`config.mk`:
```
export PLATFORM = asap7
export DESIGN_NAME = fnd_scan_controller
export DESIGN_NICKNAME = d
export VERILOG_FILES = /design/src/rtl/fnd_scan_controller.sv
export SDC_FILE = /design/constraint.sdc
export NUM_CORES = 1
export LEC_CHECK = 0
export ABC_AREA = 1
export BUFFER_PORTS_ARGS = -buffer_cell BUFx4_ASAP7_75t_R
export CORE_MARGIN = 1
export CORE_UTILIZATION = 45
export CORNER = TC
export CTS_CLUSTER_DIAMETER = 5
export CTS_CLUSTER_SIZE = 30
export DETAILED_ROUTE_END_ITERATION = 10
export PLACE_DENSITY = 0.66
export SETUP_SLACK_MARGIN = 50.0
export SLEW_MARGIN = 10
export SYNTH_ARGS = -nofsm -noshare
export SYNTH_HDL_FRONTEND = slang
export SYNTH_SLANG_ARGS = --single-unit
```
`constraint.sdc`:
```
# times in ps, capacitances in fF
create_clock -name clk -period 295 [get_ports clk]
set_input_delay 29.5 -clock clk [delete_from_list [all_inputs] [get_ports clk]]
set_output_delay 29.5 -clock clk [all_outputs]
set_load 2 [all_outputs]
```
`src/rtl/fnd_scan_controller.sv`:
```
// fnd_scan_controller: latches a 14-bit count per frame, converts to BCD and scans a 4-digit common-anode FND
module fnd_scan_controller #(
  parameter int SCAN_DIV = 100_000
) (
  input  logic        clk,
  input  logic        reset,
  input  logic [13:0] count,
  input  logic        blank_lead,
  input  logic [3:0]  dp_en,
  output logic [3:0]  fnd_com,
  output logic [7:0]  fnd_font
);
  localparam int PW = $clog2(SCAN_DIV);
  typedef enum logic [1:0] {IDLE, CONV, DONE} state_t;
  state_t      state_q, state_d;
  logic [PW-1:0] presc_q;
  logic [1:0]  idx_q;
  logic [29:0] sh_q, sh_d;
  logic [3:0]  bit_q, bit_d;
  logic        pend_q, pend_d;
  logic        oor_q, oor_d;
  logic [15:0] disp_q, disp_d;
  logic        disp_oor_q, disp_oor_d;
  logic [3:0]  com_q, com_d;
  logic [7:0]  font_q, font_d;
  logic [15:0] adj;
  logic [3:0]  digit;
  logic [3:0]  lz;
  logic        scan_tick, frame;

  function automatic logic [7:0] seg(input logic [3:0] d);
    case (d)
      4'd0: seg = 8'hC0;
      4'd1: seg = 8'hF9;
      4'd2: seg = 8'hA4;
      4'd3: seg = 8'hB0;
      4'd4: seg = 8'h99;
      4'd5: seg = 8'h92;
      4'd6: seg = 8'h82;
      4'd7: seg = 8'hF8;
      4'd8: seg = 8'h80;
      4'd9: seg = 8'h90;
      default: seg = 8'hFF;
    endcase
  endfunction

  assign scan_tick = presc_q == PW'(SCAN_DIV - 1);
  assign frame     = scan_tick && idx_q == 2'd3;
  assign lz[3]     = disp_q[15:12] == 4'd0;
  assign lz[2]     = lz[3] && disp_q[11:8] == 4'd0;
  assign lz[1]     = lz[2] && disp_q[7:4] == 4'd0;
  assign lz[0]     = 1'b0;
  assign digit     = disp_q[4*idx_q +: 4];
  assign fnd_com   = com_q;
  assign fnd_font  = font_q;

  // slot timing: prescaler wraps every SCAN_DIV cycles, digit index steps once per wrap
  always_ff @(posedge clk or negedge reset)
    if (!reset) begin
      presc_q <= '0;
      idx_q   <= 2'd0;
    end else begin
      presc_q <= scan_tick ? '0 : presc_q + PW'(1);
      idx_q   <= idx_q + 2'(scan_tick);
    end

  // conversion and display state; pending start forces a conversion right after reset
  always_ff @(posedge clk or negedge reset)
    if (!reset) begin
      state_q    <= IDLE;
      sh_q       <= '0;
      bit_q      <= 4'd0;
      pend_q     <= 1'b1;
      oor_q      <= 1'b0;
      disp_q     <= '0;
      disp_oor_q <= 1'b0;
      com_q      <= 4'b1111;
      font_q     <= 8'hFF;
    end else begin
      state_q    <= state_d;
      sh_q       <= sh_d;
      bit_q      <= bit_d;
      pend_q     <= pend_d;
      oor_q      <= oor_d;
      disp_q     <= disp_d;
      disp_oor_q <= disp_oor_d;
      com_q      <= com_d;
      font_q     <= font_d;
    end

  // add-3 correction applied to every BCD nibble before each shift
  always_comb
    for (int k = 0; k < 4; k++)
      adj[4*k +: 4] = sh_q[14+4*k +: 4] >= 4'd5 ? sh_q[14+4*k +: 4] + 4'd3 : sh_q[14+4*k +: 4];

  // double-dabble FSM: latch on frame boundary, 14 shift iterations, then publish
  always_comb begin
    state_d    = state_q;
    sh_d       = sh_q;
    bit_d      = bit_q;
    pend_d     = pend_q;
    oor_d      = oor_q;
    disp_d     = disp_q;
    disp_oor_d = disp_oor_q;
    case (state_q)
      IDLE: if (frame || pend_q) begin
        sh_d    = {16'd0, count};
        oor_d   = count > 14'd9999;
        pend_d  = 1'b0;
        bit_d   = 4'd0;
        state_d = CONV;
      end
      CONV: begin
        sh_d    = 30'({adj, sh_q[13:0]} << 1);
        bit_d   = bit_q == 4'd14 ? bit_q : bit_q + 4'd1;
        state_d = bit_q == 4'd13 ? DONE : CONV;
      end
      DONE: begin
        disp_d     = sh_q[29:14];
        disp_oor_d = oor_q;
        state_d    = IDLE;
      end
      default: state_d = IDLE;
    endcase
  end

  // segment pattern for the current digit; dp overrides even dash or blank
  always_comb begin
    com_d     = ~(4'b0001 << idx_q);
    font_d    = disp_oor_q ? 8'hBF : (blank_lead && lz[idx_q]) ? 8'hFF : seg(digit);
    font_d[7] = font_d[7] & ~dp_en[idx_q];
  end
endmodule

```
==> results of run 1 <==
==> timing repair <==
item / in CTS / in global routing
cloned: 2 / 0
endpoints found under the hold margin: 44 / 0
hold buffers: 6 / 0
resized for setup: 26 / 10
setup buffers: 28 / 7
pin swaps: 35 / 24
endpoints found under the setup margin: 53 / 56
==> cells by family after synthesis <==
family | count (synthesis) | synth area share [%]
buffers and inverters | 105 | 7.70
other | 1 | 0.0610
and+or+nand+nor | 198 | 27.8
AOI/OAI and AO/OA | 114 | 16.5
xor gates and xnor gates | 11 | 2.46
DFF | 86 | 45.4
==> placed cells by master (no fill, tap or decap), types with 11 or more instances in the layout <==
master	instances
BUFx6f	15
TIEHIx1	86
DFFASRHQNx1	86
NAND2x1	53
OA21x2	11
AO21x1	52
AND3x1	30
BUFx4	41
NAND2x2	39
BUFx3	38
NOR2x1	36
AND2x2	13
OAI21x1	22
INVx1	77
==> worst paths after layout <==
check	cells after the start	slack [ps]	startpoint	endpoint
worst max-delay path	11	22	presc_q[7]	sh_q[10]
worst min-delay path	4	6	count[0]	sh_q[0]
worst max register to register	11	22	presc_q[7]	sh_q[10]
worst min register to register	1	58	oor_q	oor_q
max in group asynchronous	3	196	reset	sh_q[7]
min in group asynchronous	2	6	reset	idx_q[1]
==> registers in the layout, indices dropped and copies added, names as in the netlist <==
name / cells
sh_q: 30
bit_q: 4
disp_oor_q: 1
idx_q: 2
oor_q: 1
state_q: 2
fnd_font: 8
pend_q: 1
disp_q: 16
presc_q: 17
fnd_com: 4
==> worst max-delay path, delay by kind of cell (launching register included) <==
| kind | cells | cell delay (ps) |
|---|---|---|
| AO/OA/AOI/OAI | 2 | 33 |
| buffers and inverters | 3 | 68 |
| flip-flops | 1 | 74 |
| AND/OR/NAND/NOR | 6 | 77 |
==> metal layers <==
layer | GRT usage, % | wire length, um | up-vias
M7 | 0 | 0 | -
M3 | 15.0 | 613 | 174
M6 | 0 | 0 | 0
M4 | 1.82 | 80 | 23
M1 | - | - | 1887
M5 | 2.25 | 25 | 0
M2 | 16.7 | 478 | 2595
==> power by group through the flow <==
| stage | Sequential [mW] | Combinational, mW | Clock (mW) |
|---|---|---|---|
| floorplan | 0.220 | 0.0123 | 0 |
| global placement | 0.220 | 0.0287 | 0 |
| detailed placement | 0.220 | 0.0287 | 0 |
| CTS | 0.213 | 0.0301 | 0.240 |
| global route | 0.213 | 0.0325 | 0.251 |
| finish | 0.213 | 0.0303 | 0.237 |
==> layout make-up <==
type                    instances  area [um^2]
clock buffers                  13         1.71
clock inverters                 3        0.262
fillers                       814         66.0
inverters                      91         4.27
multi-input cells             323         34.8
flip-flops and latches         86         32.6
well taps                      92         2.68
tie cells                      86         3.76
repair buffers                 96         10.2
==> stage by stage <==
step	util (%)	hold slack, ps	power (mW)	cells
floorplan	-	2.83	0.233	600
global placement	52.8	53.2	0.249	731
detailed placement	52.8	53.9	0.249	731
CTS	56.9	4.05	0.483	783
global route	57.8	1.47	0.496	790
finish	57.8	5.61	0.480	790
==> impl_results.md, run 1 <==
* Die Area at 214 um^2
* Yosys cell types at 34
* Endpoints failing hold at 0
* Via density at 5.92
* Die Ht at 14.6 um
* Clock Pin Slew Worst Setup and Hold Paths at 27 ps
* Crit end category: flop
* Nets at 714
* Largest fanout on the critical path at 11
* Crit path time final at 273 ps
* Port Buffers at 32
* Ports at 33
* Critical-path cell list: INVx3 > NAND2x2 > NOR2x2 > BUFx3 > NAND2x1 > NOR2x1 > AOI21x1 > AOI21x1 > BUFx10 > NAND2x1 > NAND2x2
* Initial Util at 45.9%
* RSZ-0062 raised after global routing: yes
* Slew Limit Fails at 0
* Async SR Flop Fraction at 100%
* #FFs+latches synth at 86
* Total of max-cap violations at 0
* First-pass iteration count of the detailed router at 3
* Synth area leader: DFFASRHQNx1
* Dominant cells by area after synthesis: DFFASRHQNx1 45%, NAND2x1 7.4%, AO21x1 6.3%, NAND2x2 6.3%, INVx1 5.2%
* P_leak at 84.8 nW
* Sequential power share at 44.3%
* Cell Rows at 46
* Ratio of cells with drive above 1 in the final layout at 32.5%
* Gr ovfl total at 0
* DRC violations left at 0
* Gate Count Post-Synth at 515
* Status: complete, no violations
* # setup viols final at 0
* Clock sink total at 86
* Internal power at 0.338 mW
* Vias in the first global route at 4,466
* Worst path max stage delay at 74 ps
* CP Launch Type: flop
* Setup slack at placement at 9.23 ps
* Final setup TNS at 0 ps
* Psw at 0.143 mW
* Hold/Removal Path Class: primary input to flop
* Avg Cell Area, Syn at 0.139 um^2
* Placed cell area at 82.5 um^2
* Clk network pwr share at 49.4%
* Vias at 4,679
* Fmax at 3660 MHz
* Net Sw Frac at 29.7%
* First-pass GRT wire length at 2040 um
* CP max stage cell: DFFASRHQNx1
* WL/cell at 1.52 um
* Top post-synthesis cells by count: 86 x DFFASRHQNx1, 86 x INVx1, 61 x NAND2x1, 52 x AO21x1, 41 x NOR2x1
* Post-DP HPWL at 843 um
* Seq/Total Area, Yosys at 45.4%
* Relative slew slack at 51.8%
* H-tree depth at 3
* DR iter-0 viols at 98
* Share of the synthesized area in the top cell type at 45.4%
* Die Span X at 14.6 um
* CTS tree: built
* Gr usage total at 7.32%
* Routed Antenna Nets at 0
* RePlAce Congestion at 0.505
* Syn Std Cell Area at 71.7 um^2
* Worst-Margin Slew at 154 ps
* Largest net degree at the start of global routing at 58
* Worst setup margin at 21.5 ps
* DRT Wirelength at 1200 um
* PwrDens at 5320 mW/mm^2
* WP data required at 344 ps
* Critical path type: flop to flop
* Area Overhead vs Synth at 25.9%
* Clock buffer depth at 2
* Clock Skew at 4.52 ps
* Worst skew pair latency at 65 ps
* Inserted Clock Buffers at 9
* CTS root buf: BUFx4
* ANT cells at 0
* Core ar. at 156 um^2
* Synth warn at 1
* Ys flop type: DFFASRHQNx1
* Critical Path AT at 323 ps
* Final Cycle Share at 92.7%
* Design Area, Final at 90.3 um^2
* Gate power share at 6.3%
* Peak VDD IR at 2.42 mV
No activity file was read; power rests on OpenSTA's default activity.
==> inputs of run 2 (changes only) <==
SETUP_SLACK_MARGIN = 2.0   (was 50.0)
==> impl_results.md, run 2 (synthesis results as in run 1) <==
* PwrDens at 5570 mW/mm^2 (+4.6%)
* Slew Limit Fails at 0 (unchanged)
* Total of max-cap violations at 0 (unchanged)
* Hold/Removal Path Class: primary input to flop
* Initial Util at 45.9% (unchanged)
* Largest net degree at the start of global routing at 68 (+17%)
* Final Cycle Share at 96.3% (+3.6 points)
* Via density at 6.06 (+2.3%)
* R2r endpoint: sh_q[11]
* R2r startpoint: presc_q[0]
* Die Area at 214 um^2 (unchanged)
* Top reg by flops: sh_q
* Crit end category: flop
* Fin util at 54.7% (-3.1 points)
* Peak VDD IR at 2.14 mV (-11%)
* WP data required at 345 ps (about the same)
* Clock Skew at 3.93 ps (-0.588 ps)
* DR iter-0 viols at 58 (-41%)
* Psw at 0.141 mW (-1.5%)
* DRT Wirelength at 1180 um (-1.8%)
* Core ar. at 156 um^2 (unchanged)
* First-pass iteration count of the detailed router at 4 (+1)
* Clock Pin Slew Worst Setup and Hold Paths at 27 ps (about the same)
* Post-DP HPWL at 866 um (+2.8%)
* Crit path time final at 284 ps (+10.6 ps)
* CP Launch Type: flop
* CTS root buf: BUFx4
* RePlAce Congestion at 0.546 (+8.0%)
* Net Sw Frac at 29.6% (-0.15 points)
* Clk network pwr share at 48.9% (-0.5 points)
* CTS tree: built
* Critical path type: flop to flop
* Routed Antenna Nets at 0 (unchanged)
* DRC violations left at 0 (unchanged)
* Largest fanout on the critical path at 6 (-5)
* H-tree depth at 3 (unchanged)
* First-pass GRT wire length at 1970 um (-3.4%)
* Most frequent cells in the layout: 86 x INVx1, 86 x DFFASRHQNx1, 86 x TIEHIx1
* Inserted Clock Buffers at 9 (unchanged)
* Gr ovfl total at 0 (unchanged)
* Worst-Margin Slew at 188 ps (+33.8 ps)
* WL/cell at 1.55 um (+1.9%)
* Non-filler instance count after layout at 761 (-3.7%)
* Dpl cells at 727 (-0.55%)
* Endpoints failing hold at 0 (unchanged)
* Fmax at 3520 MHz (-3.7%)
* Overall Power at 0.476 mW (-0.97%)
* Internal power at 0.335 mW (-0.75%)
* Vias in the first global route at 4,334 (-3.0%)
* RSZ-0062 raised after global routing: yes
* Vias at 4,610 (-1.5%)
* Clock sink total at 86 (unchanged)
* Critical Path AT at 334 ps (+11 ps)
* Depth of the most critical reg-to-reg path at 9 (-2)
* Cell Rows at 46 (unchanged)
* Die Span X at 14.6 um (unchanged)
* CP Launch Point: presc_q[0]
* P_leak at 73.4 nW (-13%)
* # setup viols final at 0 (unchanged)
* Die Ht at 14.6 um (unchanged)
* Ports at 33 (unchanged)
* FILL cells at 804 (-1.2%)
* Ratio of cells with drive above 1 in the final layout at 26.2% (-6.4 points)
* Port Buffers at 32 (unchanged)
* Sequential power share at 44.8% (+0.5 points)
* Gate power share at 6.3% (about the same)
* ANT cells at 0 (unchanged)
* End of the critical path: sh_q[11]
* Status: complete, no violations
* Area Overhead vs Synth at 19.2%
* Gr usage total at 7.08% (-0.23 points)
* Relative slew slack at 41.2% (-11 points)
* Regs by FF count: sh_q (30), presc_q (17), disp_q (16)
* Largest register FFs at 30 (unchanged)
* Nets at 685 (-4.1%)
* Clock buffer depth at 2 (unchanged)
* R2R Setup Slk at 11 ps (-11 ps)
* Worst skew pair latency at 66 ps (about the same)
run 2: changes by cell type in the layout (fill, tap and decap cells not counted), sizes merged:
cell  delta
BUF     -29
run 2: cell type report:
type                            count  area [um^2]  share of cell area, %
Tap cell                           92         2.68                   3.14
Inverter                           91         4.10                   4.79
Multi-Input combinational cell    323         33.7                   39.5
Tie cell                           86         3.76                   4.40
Timing Repair Buffer               67         6.65                   7.78
Sequential cell                    86         32.6                   38.1
Clock buffer                       13         1.68                   1.96
Clock inverter                      3        0.277                  0.324
run 2: worst min path at each step:
stage	from	end	slack, ps	cells after the start
5_1_grt	count[0]	sh_q[0]	2	4
6_report	count[0]	sh_q[0]	6	4
4_1_cts	count[0]	sh_q[0]	5	4
3_3_place_gp	dp_en[0]	fnd_font[7]	53	2
2_1_floorplan	reset	fnd_com[0]	3	0
3_5_place_dp	dp_en[0]	fnd_font[7]	54	2
run 2: power groups by stage:
stage | registers, mW | logic [mW] | clock network, mW
floorplan | 0.220 | 0.0123 | 0
finish | 0.213 | 0.0299 | 0.233
global route | 0.213 | 0.0322 | 0.246
detailed placement | 0.220 | 0.0284 | 0
global placement | 0.220 | 0.0283 | 0
CTS | 0.213 | 0.0298 | 0.235
run 2: timing repair:
item	in CTS	in global routing
gates resized for setup	0	7
setup endpoints to repair	0	32
setup buffers	0	10
hold buffers	6	0
hold endpoints to repair	16	0
run 2: routing by layer:
metal	global-route usage, %	vias to the layer above	wire length [um]	share of wire, %
M1	-	1829	-	-
M2	16.7	2560	492	42
M5	2.39	0	29	2.5
M7	0	-	0	0
M6	0	0	0	0
M3	13.9	196	578	49
M4	1.82	25	75	6.4
run 2: stage by stage:
step           setup TNS (ps)  worst slack [ps]  hold slack (ps)  instance area (um^2)
5_1_grt                 -3.48             -1.55             2.46                  85.5
4_1_cts                     0              4.02             4.58                  84.2
6_report                    0              10.9             6.06                  85.5
3_3_place_gp                0              11.5             53.4                  81.8
2_1_floorplan               0             0.822             2.83                  75.5
3_5_place_dp                0              6.20             53.9                  81.8
run 2: critical path, cell delays in order (launching register included):
cell	delay [ps]
DFFASRHQNx1	76
NOR2x2	21
NAND2x2	22
NOR3x2	19
NAND2x2	18
OAI21x1	15
OAI21x1	33
BUFx3	38
NAND2x2	13
NAND2x2	12
==> inputs of run 3 (changes only) <==
ABC_AREA = default   (was 1)
HOLD_SLACK_MARGIN = 10.0   (was default)
PLACE_DENSITY = 0.67   (was 0.66)
==> impl_results.md, run 3 <==
* CP Launch Point: presc_q[3]
* DR iter-0 viols at 158 (+170%)
* Critical-path cell list: OR4x1 > OR2x2 > OR5x1 > NAND2x2 > BUFx6f > OA21x2
* Port Buffers at 32 (unchanged)
* Via density at 6.62 (+9.2%)
* Gate Count Post-Synth at 445 (-14%)
* CP Depth at 6 (-3)
* Final Cycle Share at 103% (+7.1 points)
* Yosys cell types at 29 (-15%)
* Sequential power share at 44.9% (about the same)
* Clock buffer depth at 2 (unchanged)
* Vias in the first global route at 4,309 (-0.58%)
* Largest fanout on the critical path at 6 (unchanged)
* Largest net degree at the start of global routing at 29 (-57%)
* PwrDens at 5500 mW/mm^2 (-1.2%)
* Total of max-cap violations at 0 (unchanged)
* Internal power at 0.311 mW (-7.2%)
* Cell Rows at 44 (-4.3%)
* P_leak at 68.7 nW (-6.4%)
* ANT cells at 0 (unchanged)
* Clock Pin Slew Worst Setup and Hold Paths at 24 ps (-3 ps)
* DRC violations left at 0 (unchanged)
* Ys flop type: DFFASRHQNx1
* Syn Std Cell Area at 65.6 um^2 (-8.6%)
* RSZ-0062 raised after global routing: yes
* Hold/Removal Path Class: primary input to flop
* H-tree depth at 3 (unchanged)
* Post-DP HPWL at 834 um (-3.6%)
* Top reg by flops: sh_q
* WL/cell at 1.73 um (+12%)
* Routed Antenna Nets at 0 (unchanged)
* Failing checks: setup timing
* Peak VDD IR at 2.04 mV (-5.0%)
* Ports at 33 (unchanged)
* Most frequent cells in the layout: 86 x DFFASRHQNx1, 86 x TIEHIx1, 61 x INVx1
* Regs by FF count: sh_q (30), presc_q (17), disp_q (16)
* M3 Wirelength at 586 um (+1.4%)
* DRT Wirelength at 1200 um (+2.0%)
* Fmax at 3280 MHz (-6.9%)
* Worst skew pair latency at 64 ps (-2 ps)
* Die Area at 198 um^2 (-7.4%)
* Clk network pwr share at 47.9% (-1.0 points)
* Initial Util at 45.8% (-0.063 points)
* Vias at 4,593 (-0.37%)
* Relative slew slack at 59.4% (+18 points)
* Critical path type: flop to flop
* Worst-Margin Slew at 130 ps (-58.1 ps)
* First-pass iteration count of the detailed router at 3 (-1)
* Crit path time final at 305 ps (+21.0 ps)
* Final setup TNS at -158 ps (-158 ps)
* # setup viols final at 26 (+26)
* Clock Skew at 4.02 ps (+0.0850 ps)
* Critical Path AT at 352 ps (+18 ps)
* CTS root buf: BUFx4
* CP Launch Type: flop
* Ratio of cells with drive above 1 in the final layout at 31.5% (+5.4 points)
* Largest register FFs at 30 (unchanged)
* R2R Setup Slk at -10 ps (-21 ps)
* Async SR Flop Fraction at 100% (unchanged)
* End of the critical path: sh_q[8]
* Die Span X at 14.1 um (-3.8%)
* Gr usage total at 7.72% (+0.64 points)
* Crit end category: flop
* Worst path max stage delay at 65 ps (-11 ps)
* WP data required at 342 ps (-3 ps)
* Nets at 622 (-9.2%)
* Share of the synthesized area in the top cell type at 49.7% (+4.3 points)
* Dominant cells by area after synthesis: DFFASRHQNx1 50%, NAND2x1 5.1%, AO21x1 4.5%, OA21x2 4.5%, INVx1 4.1%
* Endpoints failing hold at 0 (unchanged)
* #FFs+latches synth at 86 (unchanged)
* Core ar. at 143 um^2 (-8.5%)
* Non-filler instance count after layout at 694 (-8.8%)
* Top-count cell post-synth: DFFASRHQNx1
* M2 wire length at 485 um (-1.4%)
* Seq/Total Area, Yosys at 49.7% (+4.3 points)
* Psw at 0.127 mW (-9.5%)
* Clock sink total at 86 (unchanged)
* Overall Power at 0.438 mW (-7.9%)
* Status: finished with violations
* First-pass GRT wire length at 1990 um (+1.0%)
* CP max stage cell: OR5x1
* CP delay by family, top: simple AND/OR/NAND/NOR gates
* Inserted Clock Buffers at 9 (unchanged)
* R2r startpoint: presc_q[3]
* Slew Limit Fails at 0 (unchanged)
* CTS tree: built
* DR WL M4 at 95 um (+27%)
* Worst setup margin at -10.1 ps (-21.0 ps)
* Buf/Inv on CP at 1 (unchanged)
* R2r endpoint: sh_q[8]
* Dpl cells at 657 (-9.6%)
* RePlAce Congestion at 0.533 (-2.3%)
* Area Overhead vs Synth at 21.5%
* Die Ht at 14.1 um (-3.8%)
* Net Sw Frac at 29.0% (-0.52 points)
* Top post-synthesis cells by count: 86 x DFFASRHQNx1, 61 x INVx1, 38 x NAND2x1, 34 x AO21x1, 29 x OA21x2
* Synth area leader: DFFASRHQNx1
* Avg Cell Area, Syn at 0.147 um^2 (+5.8%)
* Depth of the most critical reg-to-reg path at 6 (-3)
* Synth warn at 1 (unchanged)
* Gr ovfl total at 0 (unchanged)
* Gate power share at 7.2% (+0.9 points)
-- run 3: cell types whose count changed after synthesis, sizes merged, moves of 10 or more --
cell | previous run | this run
AND3 | 32 | 16
OA211 | 3 | 13
INV | 91 | 61
NOR2 | 46 | 12
AO32 | 0 | 10
AO221 | 0 | 11
NAND2 | 92 | 38
OAI21 | 22 | 12
OA21 | 11 | 29
OR3 | 4 | 17
AO21 | 59 | 34
BUF | 14 | 26
-- run 3: final cells by class --
class | instances | area [um^2]
Clock buffer | 16 | 1.74
Fill cell | 748 | 63.4
Inverter | 61 | 2.67
Multi-Input combinational cell | 271 | 28.3
Sequential cell | 86 | 32.6
Tap cell | 88 | 2.57
Tie cell | 86 | 3.76
Timing Repair Buffer | 86 | 8.11
-- run 3: metrics by stage --
step | instance area [um^2] | setup WS (ps) | utilization [%] | hold slack [ps]
floorplan | 69.3 | -18.4 | - | 2.83
global placement | 76.1 | -1.76 | 53.2 | 57.5
detailed placement | 76.1 | -3.52 | 53.2 | 58.5
CTS | 79.0 | -5.57 | 55.2 | 13.7
global route | 79.7 | -15.8 | 55.7 | 13.0
finish | 79.7 | -10.1 | 55.7 | 17.2
-- run 3: kinds of logic after synthesis --
family / count (synthesis) / synth area share (%)
AO/OA/AOI/OAI: 129 / 21.8
AND/OR/NAND/NOR: 126 / 17.3
XOR/XNOR: 15 / 3.67
other: 1 / 0.0667
buffers and inverters: 87 / 7.29
adder cells (fa/ha/maj): 1 / 0.200
flip-flops: 86 / 49.7
-- run 3: worst min path at each step --
stage / startpoint / to / slack [ps] / cells after the start
after CTS: count[13] / oor_q / 14 / 4
after detailed placement: sh_q[13] / sh_q[14] / 59 / 1
after global routing: count[13] / oor_q / 13 / 4
final: count[13] / oor_q / 17 / 4
after floorplan: reset / fnd_com[0] / 3 / 0
after global placement: sh_q[13] / sh_q[14] / 57 / 1
-- run 3: what timing repair did --
action | 4_1_cts | 5_1_grt
gates resized for setup | 4 | 5
setup buffers | 1 | 4
setup endpoints to repair | 20 | 35
cloned | 1 | 2
hold buffers | 13 | 0
endpoints found under the hold margin | 47 | 0
pin swaps | 3 | 6
-- run 3: per-layer routing --
layer	global-route usage (%)	part of all wire, %
M3	14.8	49
M7	0	0
M6	0	0
M2	19.0	40
M5	2.43	2.5
M4	1.74	7.9
-- run 3: worst reg2reg max path, stage delays in order (launching register included) --
cell         delay [ps]
DFFASRHQNx1          64
OR4x1                48
OR2x2                28
OR5x1                65
NAND2x2              33
BUFx6f               27
OA21x2               24
-- run 3: power by group through the flow --
stage                     clock, mW  sequential [mW]  combinational (mW)
after detailed placement          0            0.203              0.0281
final                         0.210            0.197              0.0315
after global routing          0.224            0.197              0.0338
after CTS                     0.213            0.197              0.0311
after floorplan                   0            0.203              0.0120
after global placement            0            0.203              0.0280
